**src/rtl/discrete_pkg.sv**
```systemverilog
// Shared types and analog-level constants for the discrete oscillator blocks.
// VCC maps to a 16-bit sample value of 16384.
package discrete_pkg;

  typedef enum logic [1:0] {
    SYNC,
    HIGH,
    LOW
  } meter_state_t;

  localparam logic signed [15:0] VCC     = 16'sd16384;
  localparam logic signed [15:0] VCC_2_3 = 16'sd10923;
  localparam logic signed [15:0] VCC_1_3 = 16'sd5461;

endpackage

```
**src/rtl/schmitt_level_detector.sv**
```systemverilog
// 555-style hysteresis comparator on a strobed 16-bit sample stream.
// rise/fall flag the clk on which the registered level is about to change.
module schmitt_level_detector
  import discrete_pkg::*;
#(
  parameter logic signed [15:0] THRESH_HI = VCC_2_3,
  parameter logic signed [15:0] THRESH_LO = VCC_1_3
) (
  input  logic               clk,
  input  logic               I_RSTn,
  input  logic               audio_clk_en,
  input  logic signed [15:0] in,
  output logic               level,
  output logic               rise,
  output logic               fall
);

  logic level_nxt;

  // Threshold decision; samples between the thresholds keep the old level
  always_comb begin
    level_nxt = level;
    if (audio_clk_en) begin
      if (in >= THRESH_HI) begin
        level_nxt = 1'b1;
      end else if (in < THRESH_LO) begin
        level_nxt = 1'b0;
      end
    end
  end

  // Comparator state
  always_ff @(posedge clk or negedge I_RSTn) begin
    if (!I_RSTn) begin
      level <= 1'b0;
    end else begin
      level <= level_nxt;
    end
  end

  assign rise = ~level & level_nxt;
  assign fall = level & ~level_nxt;

endmodule

```
**src/rtl/square_wave_period_meter.sv**
```systemverilog
// Times high and low phases of a thresholded square wave in clk cycles.
// Publishes high/low/period on each complete cycle, flags stalls.
module square_wave_period_meter
  import discrete_pkg::*;
#(
  parameter int                 CLOCK_RATE     = 50000000,
  parameter logic signed [15:0] THRESH_HI      = VCC_2_3,
  parameter logic signed [15:0] THRESH_LO      = VCC_1_3,
  parameter int                 TIMEOUT_CYCLES = CLOCK_RATE / 10,
  parameter int                 COUNT_WIDTH    = 32
) (
  input  logic                   clk,
  input  logic                   I_RSTn,
  input  logic                   audio_clk_en,
  input  logic signed [15:0]     in,
  output logic                   level,
  output logic [COUNT_WIDTH-1:0] high_cycles,
  output logic [COUNT_WIDTH-1:0] low_cycles,
  output logic [COUNT_WIDTH-1:0] period_cycles,
  output logic                   valid,
  output logic                   stalled
);

  localparam int W = COUNT_WIDTH;
  localparam logic [W-1:0] TMO = W'(TIMEOUT_CYCLES);

  meter_state_t state;
  meter_state_t state_nxt;

  logic         rise;
  logic         fall;
  logic [W-1:0] cnt;
  logic [W-1:0] len;
  logic [W-1:0] high_len;
  logic [W:0]   sum;
  logic         at_tmo;
  logic         publish;
  logic         capture;
  logic         stall;

  schmitt_level_detector #(
    .THRESH_HI(THRESH_HI),
    .THRESH_LO(THRESH_LO)
  ) u_det (
    .clk         (clk),
    .I_RSTn      (I_RSTn),
    .audio_clk_en(audio_clk_en),
    .in          (in),
    .level       (level),
    .rise        (rise),
    .fall        (fall)
  );

  assign len    = cnt + W'(1);
  assign at_tmo = (cnt == TMO);
  assign sum    = {1'b0, high_len} + {1'b0, len};

  // FSM state register
  always_ff @(posedge clk or negedge I_RSTn) begin
    if (!I_RSTn) begin
      state <= SYNC;
    end else begin
      state <= state_nxt;
    end
  end

  // Next state; an edge takes priority over a coincident timeout
  always_comb begin
    state_nxt = state;
    unique case (state)
      SYNC: begin
        if (rise) state_nxt = HIGH;
      end
      HIGH: begin
        if (fall)        state_nxt = LOW;
        else if (at_tmo) state_nxt = SYNC;
      end
      LOW: begin
        if (rise)        state_nxt = HIGH;
        else if (at_tmo) state_nxt = SYNC;
      end
      default: state_nxt = SYNC;
    endcase
  end

  // FSM action strobes
  always_comb begin
    publish = 1'b0;
    capture = 1'b0;
    stall   = 1'b0;
    unique case (state)
      HIGH: begin
        capture = fall;
        stall   = ~fall & at_tmo;
      end
      LOW: begin
        publish = rise;
        stall   = ~rise & at_tmo;
      end
      default: ;
    endcase
  end

  // Phase counter, cleared on every edge, saturating at the timeout
  always_ff @(posedge clk or negedge I_RSTn) begin
    if (!I_RSTn) begin
      cnt <= '0;
    end else if (rise | fall) begin
      cnt <= '0;
    end else if (!at_tmo) begin
      cnt <= cnt + W'(1);
    end
  end

  // Holds the high-phase length until the closing rise
  always_ff @(posedge clk or negedge I_RSTn) begin
    if (!I_RSTn) begin
      high_len <= '0;
    end else if (capture) begin
      high_len <= len;
    end
  end

  // Published results, valid pulse and stall flag
  always_ff @(posedge clk or negedge I_RSTn) begin
    if (!I_RSTn) begin
      high_cycles   <= '0;
      low_cycles    <= '0;
      period_cycles <= '0;
      valid         <= 1'b0;
      stalled       <= 1'b0;
    end else begin
      valid <= publish;
      if (publish) begin
        high_cycles   <= high_len;
        low_cycles    <= len;
        period_cycles <= sum[W] ? '1 : sum[W-1:0];
        stalled       <= 1'b0;
      end else if (stall) begin
        high_cycles   <= '0;
        low_cycles    <= '0;
        period_cycles <= '0;
        stalled       <= 1'b1;
      end
    end
  end

endmodule
```
**config.mk**
```make
export PLATFORM = ihp-sg13g2
export DESIGN_NAME = square_wave_period_meter
export DESIGN_NICKNAME = d
export VERILOG_FILES = /design/src/rtl/discrete_pkg.sv /design/src/rtl/schmitt_level_detector.sv /design/src/rtl/square_wave_period_meter.sv
export SDC_FILE = /design/constraint.sdc
export NUM_CORES = 1
export LEC_CHECK = 0
export BUFFER_PORTS_ARGS = -buffer_cell sg13g2_buf_2
export CORE_MARGIN = 24
export CORE_UTILIZATION = 37
export CTS_CLUSTER_DIAMETER = 150
export DETAILED_ROUTE_END_ITERATION = 7
export PLACE_DENSITY = 0.57
export SKIP_CTS_REPAIR_TIMING = 1
export SLEW_MARGIN = 20
export SYNTH_ARGS = -nofsm -noshare
export SYNTH_HDL_FRONTEND = slang
export SYNTH_HIERARCHICAL = 1
export SYNTH_SLANG_ARGS = --single-unit
```
**constraint.sdc**
```tcl
create_clock -name clk -period 6.03 [get_ports clk]
set_input_delay 1.5075 -clock clk [delete_from_list [all_inputs] [get_ports clk]]
set_output_delay 1.5075 -clock clk [all_outputs]
set_load 0.03 [all_outputs]
```
==> metrics list, run 1 <==
- Area Growth Syn to Fin: 13.5%
- Dividing total power by cell area gives a power density of 195 nW/um2.
- Maximum resistive drop on vdd: 0.00449 V
* WL final: 41300 um
- Final period util: 0.661
- Time the final worst path needs with I/O delays and setup: 3990 ps
* Fin Clk Skew: 25.1 ps
- Die X-Extent: 270 um
- After global routing the overflow that remains totals 0.
* Port Buffers: 117
- After detailed routing, the average wire length per cell comes to 29.1 um.
- Clock root cell: sg13g2_buf_8
- Deepest clock path buffer count: 3
- For this block, wires on Metal2 add up to 21000 um.
* Post-DP HPWL: 32400 um
* First drt pass iteration count: 4
- Data on the critical path arrives at its endpoint at 4220 ps.
* Maximum capacitance violations: 0
- Slew Viols, Final: 0
- The die covers 73100 um2.
- Area taken by multi-input logic gates: 8870 um2
- Setup repair after global routing left no endpoint under its margin.
- Entering global routing, the biggest net connects 17 pins.
- H-tree depth reported by CTS: 5
- # fillers: 3021
- The worst setup path is launched from a flip-flop.
- Site Rows: 58
* Crit. Startpoint: cnt[5]$_DFFE_PN0P_
- TritonCTS clock tree: built
- The number of antenna violations at the first check in global routing is 0.
* Number of DRC markers in iteration 0: 416
* Final number of hold-violating endpoints: 0
* Routability cong.: 0.526
- After the last flow step, the layout net total stands at 1437.
* DRC viols: 0
* Status: complete, but fails checks
- Number of antenna repair diodes: 0
- Static Leakage: 1850 nW
- Worst-Skew Late Latency: 390 ps
- Netlist cell types: 32
* Max Fclk: 251 MHz
* Maximum net fanout on the critical path: 8
* Area of the mapped netlist: 18300 um2
* Y dimension of the die: 270 um
- The first global-routing pass estimated 64000 um of wire.
- CTS Sinks: 165
- Relative slew slack: 0.802
* Vias in the first global route: 9383
* #FFs+latches synth: 165
- Number of nets in the synthesized netlist: 1266
- The worst setup path is captured at a flip-flop.
* Launching point of the worst reg2reg path: cnt[5]$_DFFE_PN0P_
- Hold timing on the final database bottoms out at a slack of 284 ps.
* Launch instance of the worst min-delay path: high_cycles[1]$_DFFE_PN0P_
* Global routing usage summed across all routing layers: 0.0743
- At the pin with the least slew margin, the transition time is 496 ps.
- Max-fanout violation count: 1
- The share of the Yosys chip area taken by registers is 0.442.
* Cts bufs inserted: 49
- The count of nets left with antenna violations once routing finished came out at 0.
- The checks that failed: fanout limit.
* Count of inserted tapcells: 0
- The region available for standard cell placement spans 48700 um2.
- The worst hold path belongs to the class flip-flop to flip-flop.
- Detailed-route via count: 9295
* Design area: 20800 um2
* Clk slew on worst S/H paths: 30 ps
- Setup-violating endpoint count in the final report: 0
* Total length of routed Metal3 wires: 19600 um
- Top Ports: 118
- Setup TNS after final layout: 0 ps
* Placed instance area: 19200 um2
* Required time of the critical path: 6260 ps
- Detailed routing placed a total of 734 um of wire on Metal4.
- Combined flip-flop and latch cell area: 8080 um2
- In the final layout, the share of cells above drive strength 1 is 0.122.
- Number of warnings printed during yosys synthesis: 4
* Average via count per standard cell: 6.54
* Per-instance average area after synthesis: 14.7 um2
- Counting every instance in the synthesized netlist gives 1247.
- The initial utilization of the core area, before any placement, comes to 0.375.
* Category of the most critical setup path: flip-flop to flip-flop
-- critical path, cell delays in order (launching register included) --
cell             delay (ps)
sg13g2_dfrbpq_1         240
sg13g2_nand4_1          450
sg13g2_nor4_1           530
sg13g2_buf_1            260
sg13g2_buf_1            190
sg13g2_and2_1           180
sg13g2_nand2_1          130
sg13g2_nand2_1           70
sg13g2_a22oi_1          100
sg13g2_nor3_1           130
sg13g2_nand3_1          160
sg13g2_nand3_1           80
sg13g2_a21oi_1          110
sg13g2_a21oi_1          130
sg13g2_a21o_1           120
sg13g2_nand3_1           70
sg13g2_nand4_1           60
sg13g2_o21ai_1           90
sg13g2_nor2_1           220
sg13g2_buf_1            210
sg13g2_buf_1            210
sg13g2_a22oi_1          110
-- metrics by stage --
stage / setup WS, ps / cells / util / total power, mW
after floorplan: 3150 / 1247 / - / 2.59
after global placement: 2290 / 1367 / 0.395 / 2.89
after detailed placement: 2130 / 1367 / 0.395 / 2.90
after CTS: 2140 / 1421 / 0.426 / 4.07
after global routing: 1700 / 1421 / 0.426 / 4.23
final: 2040 / 1421 / 0.426 / 4.04
-- final cells by class --
class / instances / share of cell area
Clock buffer: 49 / 0.0725
Clock inverter: 5 / 0.00131
Inverter: 61 / 0.0160
Multi-Input combinational cell: 903 / 0.427
Sequential cell: 165 / 0.389
Timing Repair Buffer: 238 / 0.0934
-- report_power, final --
part | internal, mW | total, mW | switching, mW
Sequential | 1.85 | 2.00 | 0.141
Combinational | 0.316 | 0.884 | 0.568
Clock | 0.789 | 1.17 | 0.374
-- Yosys cell counts, drive strengths merged --
library cell | instances | share of area
o21ai | 189 | 0.094
dfrbpq | 165 | 0.44
and2 | 23 | 0.011
xnor2 | 79 | 0.063
a22oi | 49 | 0.029
xor2 | 18 | 0.014
nor3 | 28 | 0.015
nand4 | 22 | 0.013
nand3b | 12 | 0.0083
or3 | 1 | 0.00069
nor2 | 91 | 0.036
inv | 61 | 0.018
nand2b | 17 | 0.0084
a221oi | 13 | 0.010
nor4 | 20 | 0.014
nand2 | 131 | 0.052
or2 | 13 | 0.0064
nor2b | 10 | 0.0050
nand3 | 93 | 0.046
and4 | 7 | 0.0056
or4 | 5 | 0.0040
a21oi | 50 | 0.025
and3 | 12 | 0.0083
buf | 118 | 0.055
a21o | 14 | 0.0097
mux2 | 6 | 0.0060
-- sequential cells by signal (all words and copies together), names as in the netlist --
| register | flops |
|---|---|
| period_cycles | 32 |
| low_cycles | 32 |
| high_len | 32 |
| valid | 1 |
| u_det/level | 1 |
| stalled | 1 |
| state | 2 |
| high_cycles | 32 |
| cnt | 32 |
-- layout by cell type, fill, tap and decap left out, types with 16 or more instances in the layout --
cell             Yosys  final
sg13g2_buf_2         8    117
sg13g2_a22oi_1      49     49
sg13g2_o21ai_1     189    189
sg13g2_nand4_1      22     22
sg13g2_buf_8         4     33
sg13g2_nand3_1      93     93
sg13g2_and2_1       23     23
sg13g2_nor3_1       25     25
sg13g2_nand2_1     131    131
sg13g2_xnor2_1      79     79
sg13g2_buf_1        97    121
sg13g2_buf_16        0     16
sg13g2_dfrbpq_1    165    165
sg13g2_xor2_1       18     18
sg13g2_nor2_1       90     90
sg13g2_nand2b_1     17     17
sg13g2_a21oi_1      50     50
sg13g2_inv_1        61     66
sg13g2_nor4_1       17     17
-- worst paths after layout --
check                      cells after the start                            to  slack [ps]
max                                           21  period_cycles[7]$_DFFE_PN0P_        2040
max in group asynchronous                      6    low_cycles[11]$_DFFE_PN0P_        3330
min in group asynchronous                      1   high_cycles[24]$_DFFE_PN0P_        1400
min reg2reg                                    2    high_cycles[1]$_DFFE_PN0P_         280
min                                            2    high_cycles[1]$_DFFE_PN0P_         280
max reg2reg                                   21  period_cycles[7]$_DFFE_PN0P_        2040
-- layer usage --
layer | share of wire | track usage | vias to the layer above
Metal1 | - | - | 4778
Metal2 | 0.51 | 0.176 | 4340
Metal3 | 0.47 | 0.126 | 177
Metal4 | 0.018 | 0.000177 | 0
Metal5 | 0 | 0 | -
-- kinds of logic after synthesis --
group / synth area share
mux: 0.00595
xor+xnor: 0.0770
flops: 0.442
buf+inv: 0.0729
compound gates: 0.168
simple gates: 0.234
Note: power is estimated with default switching activity, not from simulation.
==> inputs of run 2 (changes only) <==
Settings changed: PLACE_DENSITY 0.57 to 0.59.
Clock period 6.03 ns to 3.41 ns, I/O delays scaled along.
==> run 2 against run 1 <==
  * Setup slack worse by 1800 ps
  * Final cell count rose by 4.2%
  * Largest power group unchanged
  * Combinational power is 79% higher
  * Highest routed layer is now Metal5
  * Hold slack got worse by 3.3 ps
  * Via count up 1.8%
  * The flow still finishes with violations (fanout limit)
==> metrics list, run 2 (same netlist as run 1, synthesis figures left out) <==
- The reported leakage power was 1830 nW (-1.3%).
- The all-layer global routing usage was 0.0744 (about the same).
* TritonCTS clock tree: built
* Category of the most critical setup path: flip-flop to flip-flop
- Smallest hold slack: 281 ps (-3.33 ps)
* Failing checks: fanout limit
- The post-route standard cell area excluding fillers is 21300 um2 (+2.5%).
* Number of antenna repair diodes: 0 (unchanged)
- The tap cell count came to 0 (unchanged).
* Relative slew slack: 0.836 (+0.0339)
* Y dimension of the die: 270 um (unchanged)
* Routability cong.: 0.541 (+2.9%)
- Metal2 routed wirelength after detailed routing: 20500 um (-2.5%)
* Maximum net fanout on the critical path: 8 (unchanged)
* Share of layout cells above drive strength 1: 0.133 (+0.0114)
- The maximum vdd ir drop is 0.00468 V (+4.2%).
* Fin Clk Skew: 8.17 ps (-16.9 ps)
- The core occupancy in the finished layout came to 0.437 (+0.0106).
* First-pass GRT wire length: 64100 um (about the same)
- The area of the core region came to 48700 um2 (unchanged).
- Commonest non-fill, non-tap cell in the layout: sg13g2_o21ai_1
- The aggregate routed wire length was 41900 um (+1.4%).
- CTS Sinks: 165 (unchanged)
- The final-layout fill cell count is 2986 (-1.2%).
- The highest attainable clock frequency is 312 MHz (+24%).
* Vias in the first global route: 9585 (+2.2%)
* Clk slew on worst S/H paths: 30 ps (about the same)
* Initial cell density of the core: 0.375 (unchanged)
- Wire per inst: 28.3 um (-2.6%)
* Commonest cells after routing, fill and taps aside: sg13g2_o21ai_1 (189), sg13g2_dfrbpq_1 (164), sg13g2_buf_1 (160)
- Detailed-route via count: 9463 (+1.8%)
- The number of detailed-route iterations in the first pass was 4 (unchanged).
- The path class of the tightest hold or removal check is flip-flop to flip-flop.
- The portion of the clock cycle consumed by the worst path in the final layout is 0.940 (+0.278).
- The number of buffers created by CTS is 49 (unchanged).
- The number of port buffers is 117 (unchanged).
- Total length of routed Metal3 wires: 20300 um (+3.5%)
* Required time of the critical path: 3650 ps (-2610 ps)
- Status: complete, but fails checks
- The root buffer cell chosen for the clock tree is sg13g2_buf_8.
* Average via count per standard cell: 6.39 (-2.3%)
- Top Ports: 118 (unchanged)
* Site Rows: 58 (unchanged)
* Slew at the pin closest to its max-slew limit: 411 ps (-85.1 ps)
- Critical path data arrival time: 3450 ps (-770 ps)
- The worst-skew pair later-pin latency was 370 ps (-20 ps).
- The half-perimeter wire length of the detailed placement result is 33300 um (+3.0%).
* Placed instance area: 19600 um2 (+1.9%)
- Full die area: 73100 um2 (unchanged)
* Final number of hold-violating endpoints: 0 (unchanged)
* Maximum number of pins on one net before global-route repair: 17 (unchanged)
- Gr ovfl total: 0 (unchanged)
- Die X-Extent: 270 um (unchanged)
- Slew Viols, Final: 0 (unchanged)
- From synthesis to final layout, the design area changed by 16.3%.
- DRC viols: 0 (unchanged)
- Time the final worst path needs with I/O delays and setup: 3200 ps (-783 ps)
* Worst setup EP type: flip-flop
- The Metal4 wire length was 1090 um (+49%).
- The number of antenna violations at the first check in global routing was 0 (unchanged).
- The net count reported at finish is 1496 (+4.1%).
- The first-iteration detailed-routing DRC count is 499 (+20%).
- The number of max-fanout violations in the final report is 1 (unchanged).
- The count of maximum capacitance violations was 0 (unchanged).
* H-tree depth reported by CTS: 5 (unchanged)
* PwrDens: 337 nW/um2 (+73%)
- The maximum clock path buffer count is 3 (unchanged).
- The aggregate negative setup slack was 0 ps (unchanged).
- STA classifies the critical path startpoint as a flip-flop.
- The number of routed nets with antenna violations came to 0 (unchanged).
* Setup-violating endpoint count in the final report: 0 (unchanged)
==> run 2: cell types whose count changed in the layout (fill, tap and decap cells not counted) <==
cell	previous run	this run
sg13g2_nor2_2	1	3
sg13g2_a21oi_1	50	49
sg13g2_buf_1	121	160
sg13g2_dfrbpq_2	0	1
sg13g2_dfrbpq_1	165	164
sg13g2_buf_4	0	7
sg13g2_nor2_1	90	88
sg13g2_a21oi_2	0	1
sg13g2_buf_2	117	130
==> run 2: final timing paths <==
check	start	endpoint	slack [ps]	depth (start not counted)
setup / recovery	cnt[0]$_DFFE_PN0P_	period_cycles[31]$_DFFE_PN0P_	210	20
hold / removal	low_cycles[25]$_DFFE_PN0P_	low_cycles[25]$_DFFE_PN0P_	280	2
setup reg to reg	cnt[0]$_DFFE_PN0P_	period_cycles[31]$_DFFE_PN0P_	210	20
hold reg to reg	low_cycles[25]$_DFFE_PN0P_	low_cycles[25]$_DFFE_PN0P_	280	2
max in group asynchronous	I_RSTn	period_cycles[18]$_DFFE_PN0P_	1860	4
min in group asynchronous	I_RSTn	high_cycles[26]$_DFFE_PN0P_	740	1
==> run 2: report_power, final <==
part | switching, mW | internal [mW]
clock network | 0.652 | 1.40
registers | 0.254 | 3.28
logic | 1.02 | 0.565
==> run 2: critical path, stage by stage, from the launching register on <==
cell and delay [ps]:
sg13g2_dfrbpq_1 250, sg13g2_nand4_1 140, sg13g2_buf_4 120, sg13g2_buf_1 130, sg13g2_nor3_2 220, sg13g2_xnor2_1 160, sg13g2_buf_1 160, sg13g2_mux2_1 250
sg13g2_and2_1 110, sg13g2_a22oi_1 80, sg13g2_o21ai_1 70, sg13g2_o21ai_1 250, sg13g2_a21oi_2 140, sg13g2_o21ai_1 170, sg13g2_a21oi_1 100, sg13g2_o21ai_1 180
sg13g2_and2_1 150, sg13g2_a21oi_1 70, sg13g2_o21ai_1 110, sg13g2_nand4_1 130, sg13g2_a22oi_1 90
==> run 2: layout make-up <==
class | count | area [um2] | area share
sequential | 165 | 8080 | 0.380
clock buffer | 49 | 1500 | 0.0707
timing repair buffer | 297 | 2440 | 0.115
clock inverter | 5 | 27.2 | 0.00128
inverter | 61 | 332 | 0.0156
multi-input combinational | 903 | 8890 | 0.418
==> run 2: stage by stage <==
step                      worst slack, ps  total power, mW  instances
after global placement                155             5.14       1411
after CTS                            41.0             7.21       1465
after global routing                -30.5             7.50       1480
after detailed placement             62.3             5.16       1411
after floorplan                       738             4.57       1247
final                                 206             7.17       1480
==> run 2: metal layers <==
layer / vias up / part of all wire / track usage
Metal1: 4896 / - / -
Metal2: 4381 / 0.49 / 0.169
Metal3: 180 / 0.48 / 0.131
Metal4: 6 / 0.026 / 0.000296
Metal5: - / 0.0012 / 0
==> inputs of run 3 (changes only) <==
Settings changed: RECOVER_POWER from default to 50.
==> run 3 against run 2 <==
  * The run still ends with fanout limit unresolved
  * Die area stayed put
  * Power is 0.61% lower
  * Final cell count stayed put
  * Maximum frequency is 0.45% lower
  * Final area is 0.55% lower
  * Largest power group unchanged
  * Register-to-register slack hardly changed
  * Hold slack worse by 1.5 ps
  * Global-route usage stayed put
  * Combinational power hardly changed
  * Largest cell class unchanged
  * Non-clock buffer count stayed put
  * Clock skew hardly changed
  * Sequential share of layout area is 0.21 points higher
==> metrics list, run 3 (same netlist as run 1, synthesis figures left out) <==
* First-pass GRT wire length: 64100 um (unchanged)
- Final setup slack of the worst path: 191 ps (-14.6 ps)
- Relative to the synthesized area, the layout overhead comes to 15.7%.
- Number of antenna violations at the first check in global routing: 0 (unchanged)
* Static Leakage: 1830 nW (-0.10%)
- Commonest cells after routing, fill and taps aside: sg13g2_buf_1 (224), sg13g2_o21ai_1 (189), sg13g2_dfrbpq_1 (164)
- Maximum capacitance violations: 0 (unchanged)
* Slew Viols, Final: 0 (unchanged)
- Max incr delay on CP: 250 ps (about the same)
- Gr ovfl total: 0 (unchanged)
- The number of buffers created by CTS is 49 (unchanged).
- Detailed-route via count: 9449 (-0.15%)
- The number of buffer and inverter stages on the critical path came to 3 (unchanged).
- The initial core utilization was 0.375 (unchanged).
- The portion of the clock cycle consumed by the worst path in the final layout is 0.944 (+0.00428).
* Path type of the worst min-delay path: flip-flop to flip-flop
* Fin Clk Skew: 8.63 ps (+0.460 ps)
* Critical path launch point type: flip-flop
- The largest individual stage delay along the critical path comes from the cell sg13g2_dfrbpq_1.
* Switching share of power: 0.269 (+0.000741)
* Total power consumption of the routed design: 7.13 mW (-0.61%)
- WL final: 41800 um (-0.30%)
- The number of H-tree branching levels is 5 (unchanged).
- The area of the core region is 48700 um2 (unchanged).
- The aggregate negative setup slack was 0 ps (unchanged).
* Port Buffers: 117 (unchanged)
- The number of detailed-route iterations in the first pass came to 5 (+1).
* Final number of hold-violating endpoints: 0 (unchanged)
- Maximum number of pins on one net before global-route repair: 17 (unchanged)
- Post-DP HPWL: 33300 um (unchanged)
- Max-fanout violation count: 1 (unchanged)
* Sequential share of power: 0.496 (+0.003)
* Combined flip-flop and latch cell area: 8080 um2 (unchanged)
- Maximum net fanout on the critical path: 8 (unchanged)
* Wire per inst: 28.2 um (-0.30%)
- Worst-Skew Late Latency: 370 ps (about the same)
* Share of layout cells above drive strength 1: 0.0899 (-0.0432)
- The flow ran to the end, but the final reports show violations.
- The antenna diode instance count came to 0 (unchanged).
- The highest attainable clock frequency came to 311 MHz (-0.45%).
- Top Family by Delay on Critical Path: compound AO/OA/AOI/OAI gates
* CP Cell Sequence: nand4_1 > buf_4 > buf_1 > nor3_2 > xnor2_1 > buf_1 > mux2_1 > and2_1 > a22oi_1 > o21ai_1 > o21ai_1 > a21oi_2 > o21ai_1 > a21oi_1 > o21ai_1 > and2_1 > a21oi_1 > o21ai_1 > nand4_1 > a22oi_1
* Clock root cell: sg13g2_buf_8
- The total internal power was 5.20 mW (-0.71%).
- The areal power density over the cells is 337 nW/um2 (about the same).
- The net count reported at finish came to 1496 (unchanged).
- Die X-Extent: 270 um (unchanged)
* Combinational share of power: 0.217 (-0.004)
- The first-iteration detailed-routing DRC count is 501 (+0.40%).
* Relative slew slack: 0.837 (+0.000968)
- Setup-violating endpoint count in the final report: 0 (unchanged)
- Placed instance area: 19600 um2 (unchanged)
- The final-layout fill cell count was 3008 (+0.74%).
- TritonCTS built the clock tree.
* Routability cong.: 0.541 (unchanged)
* Design area: 21200 um2 (-0.55%)
* Full die area: 73100 um2 (unchanged)
* Average via count per standard cell: 6.38 (-0.15%)
- Clk slew on worst S/H paths: 30 ps (about the same)
- The final reports fail on fanout limit.
* Area taken by multi-input logic gates: 8890 um2 (unchanged)
* Y dimension of the die: 270 um (unchanged)
- Pre-CTS setup slack: 62.3 ps (unchanged)
- Antenna viol nets, final: 0 (unchanged)
- The post-detailed-route DRC marker count was 0 (unchanged).
- The switching power is 1.92 mW (-0.33%).
* Slew at the pin closest to its max-slew limit: 409 ps (-2.43 ps)
- Critical path data arrival time: 3460 ps (about the same)
- The setup path with the least slack is of type flip-flop to flip-flop.
- The tap cell count is 0 (unchanged).
* Clk network pwr share: 0.287 (about the same)
- Deepest clock path buffer count: 3 (unchanged)
* CTS Sinks: 165 (unchanged)
* Site Rows: 58 (unchanged)
- Top Ports: 118 (unchanged)
- Maximum resistive drop on vdd: 0.00361 V (-23%)
* Required time of the critical path: 3650 ps (about the same)
* Library cell appearing most often on the critical path: sg13g2_o21ai_1
- The via count of the first global-routing pass was 9585 (unchanged).
- The worst setup path is captured at a flip-flop.
- Commonest non-fill, non-tap cell in the layout: sg13g2_buf_1
- The all-layer global routing usage was 0.0744 (unchanged).
- Time the final worst path needs with I/O delays and setup: 3220 ps (+14.6 ps)
## run 3: cell count changes in the layout (fill, tap and decap cells not counted)
cell / before / now
sg13g2_buf_1: 160 / 224
sg13g2_buf_2: 130 / 66
## run 3: final cells by class
class,instances,area share
Clock inverter,5,0.00129
Clock buffer,49,0.0711
Sequential cell,165,0.382
Inverter,61,0.0157
Timing Repair Buffer,297,0.110
Multi-Input combinational cell,903,0.420
## run 3: worst paths after layout
| path | cells after the start | slack [ps] | to | start |
|---|---|---|---|---|
| setup / recovery | 20 | 190 | period_cycles[31]$_DFFE_PN0P_ | cnt[0]$_DFFE_PN0P_ |
| hold / removal | 2 | 280 | low_cycles[25]$_DFFE_PN0P_ | low_cycles[25]$_DFFE_PN0P_ |
| setup reg to reg | 20 | 190 | period_cycles[31]$_DFFE_PN0P_ | cnt[0]$_DFFE_PN0P_ |
| hold reg to reg | 2 | 280 | low_cycles[25]$_DFFE_PN0P_ | low_cycles[25]$_DFFE_PN0P_ |
| max in group asynchronous | 4 | 1760 | period_cycles[18]$_DFFE_PN0P_ | I_RSTn |
| min in group asynchronous | 1 | 840 | high_cycles[26]$_DFFE_PN0P_ | I_RSTn |
## run 3: worst min-delay path, delay by kind of cell (launching register included)
kind | cells | cell delay (ps)
flops | 1 | 170
compound gates | 1 | 40
simple gates | 1 | 40
## run 3: routing by layer
metal   global-route usage  vias up  wire length [um]
Metal1                   -     4892                 -
Metal2               0.169     4353             20300
Metal3               0.131      200             20300
Metal4            0.000296        4              1240
Metal5                   0        -                12
## run 3: power by group through the flow
| stage | Combinational, mW | Sequential [mW] | Clock (mW) |
|---|---|---|---|
| after detailed placement | 1.60 | 3.56 | 0 |
| final | 1.55 | 3.53 | 2.05 |
| after global routing | 1.72 | 3.58 | 2.16 |
| after CTS | 1.61 | 3.54 | 2.07 |
| after floorplan | 0.873 | 3.70 | 0 |
| after global placement | 1.58 | 3.55 | 0 |
## run 3: through the flow
stage | hold WS [ps] | std cells | util
6_report | 280 | 1480 | 0.434
5_1_grt | 297 | 1480 | 0.434
4_1_cts | 285 | 1465 | 0.434
3_5_place_dp | 278 | 1411 | 0.402
3_3_place_gp | 274 | 1411 | 0.402
2_1_floorplan | 263 | 1247 | -
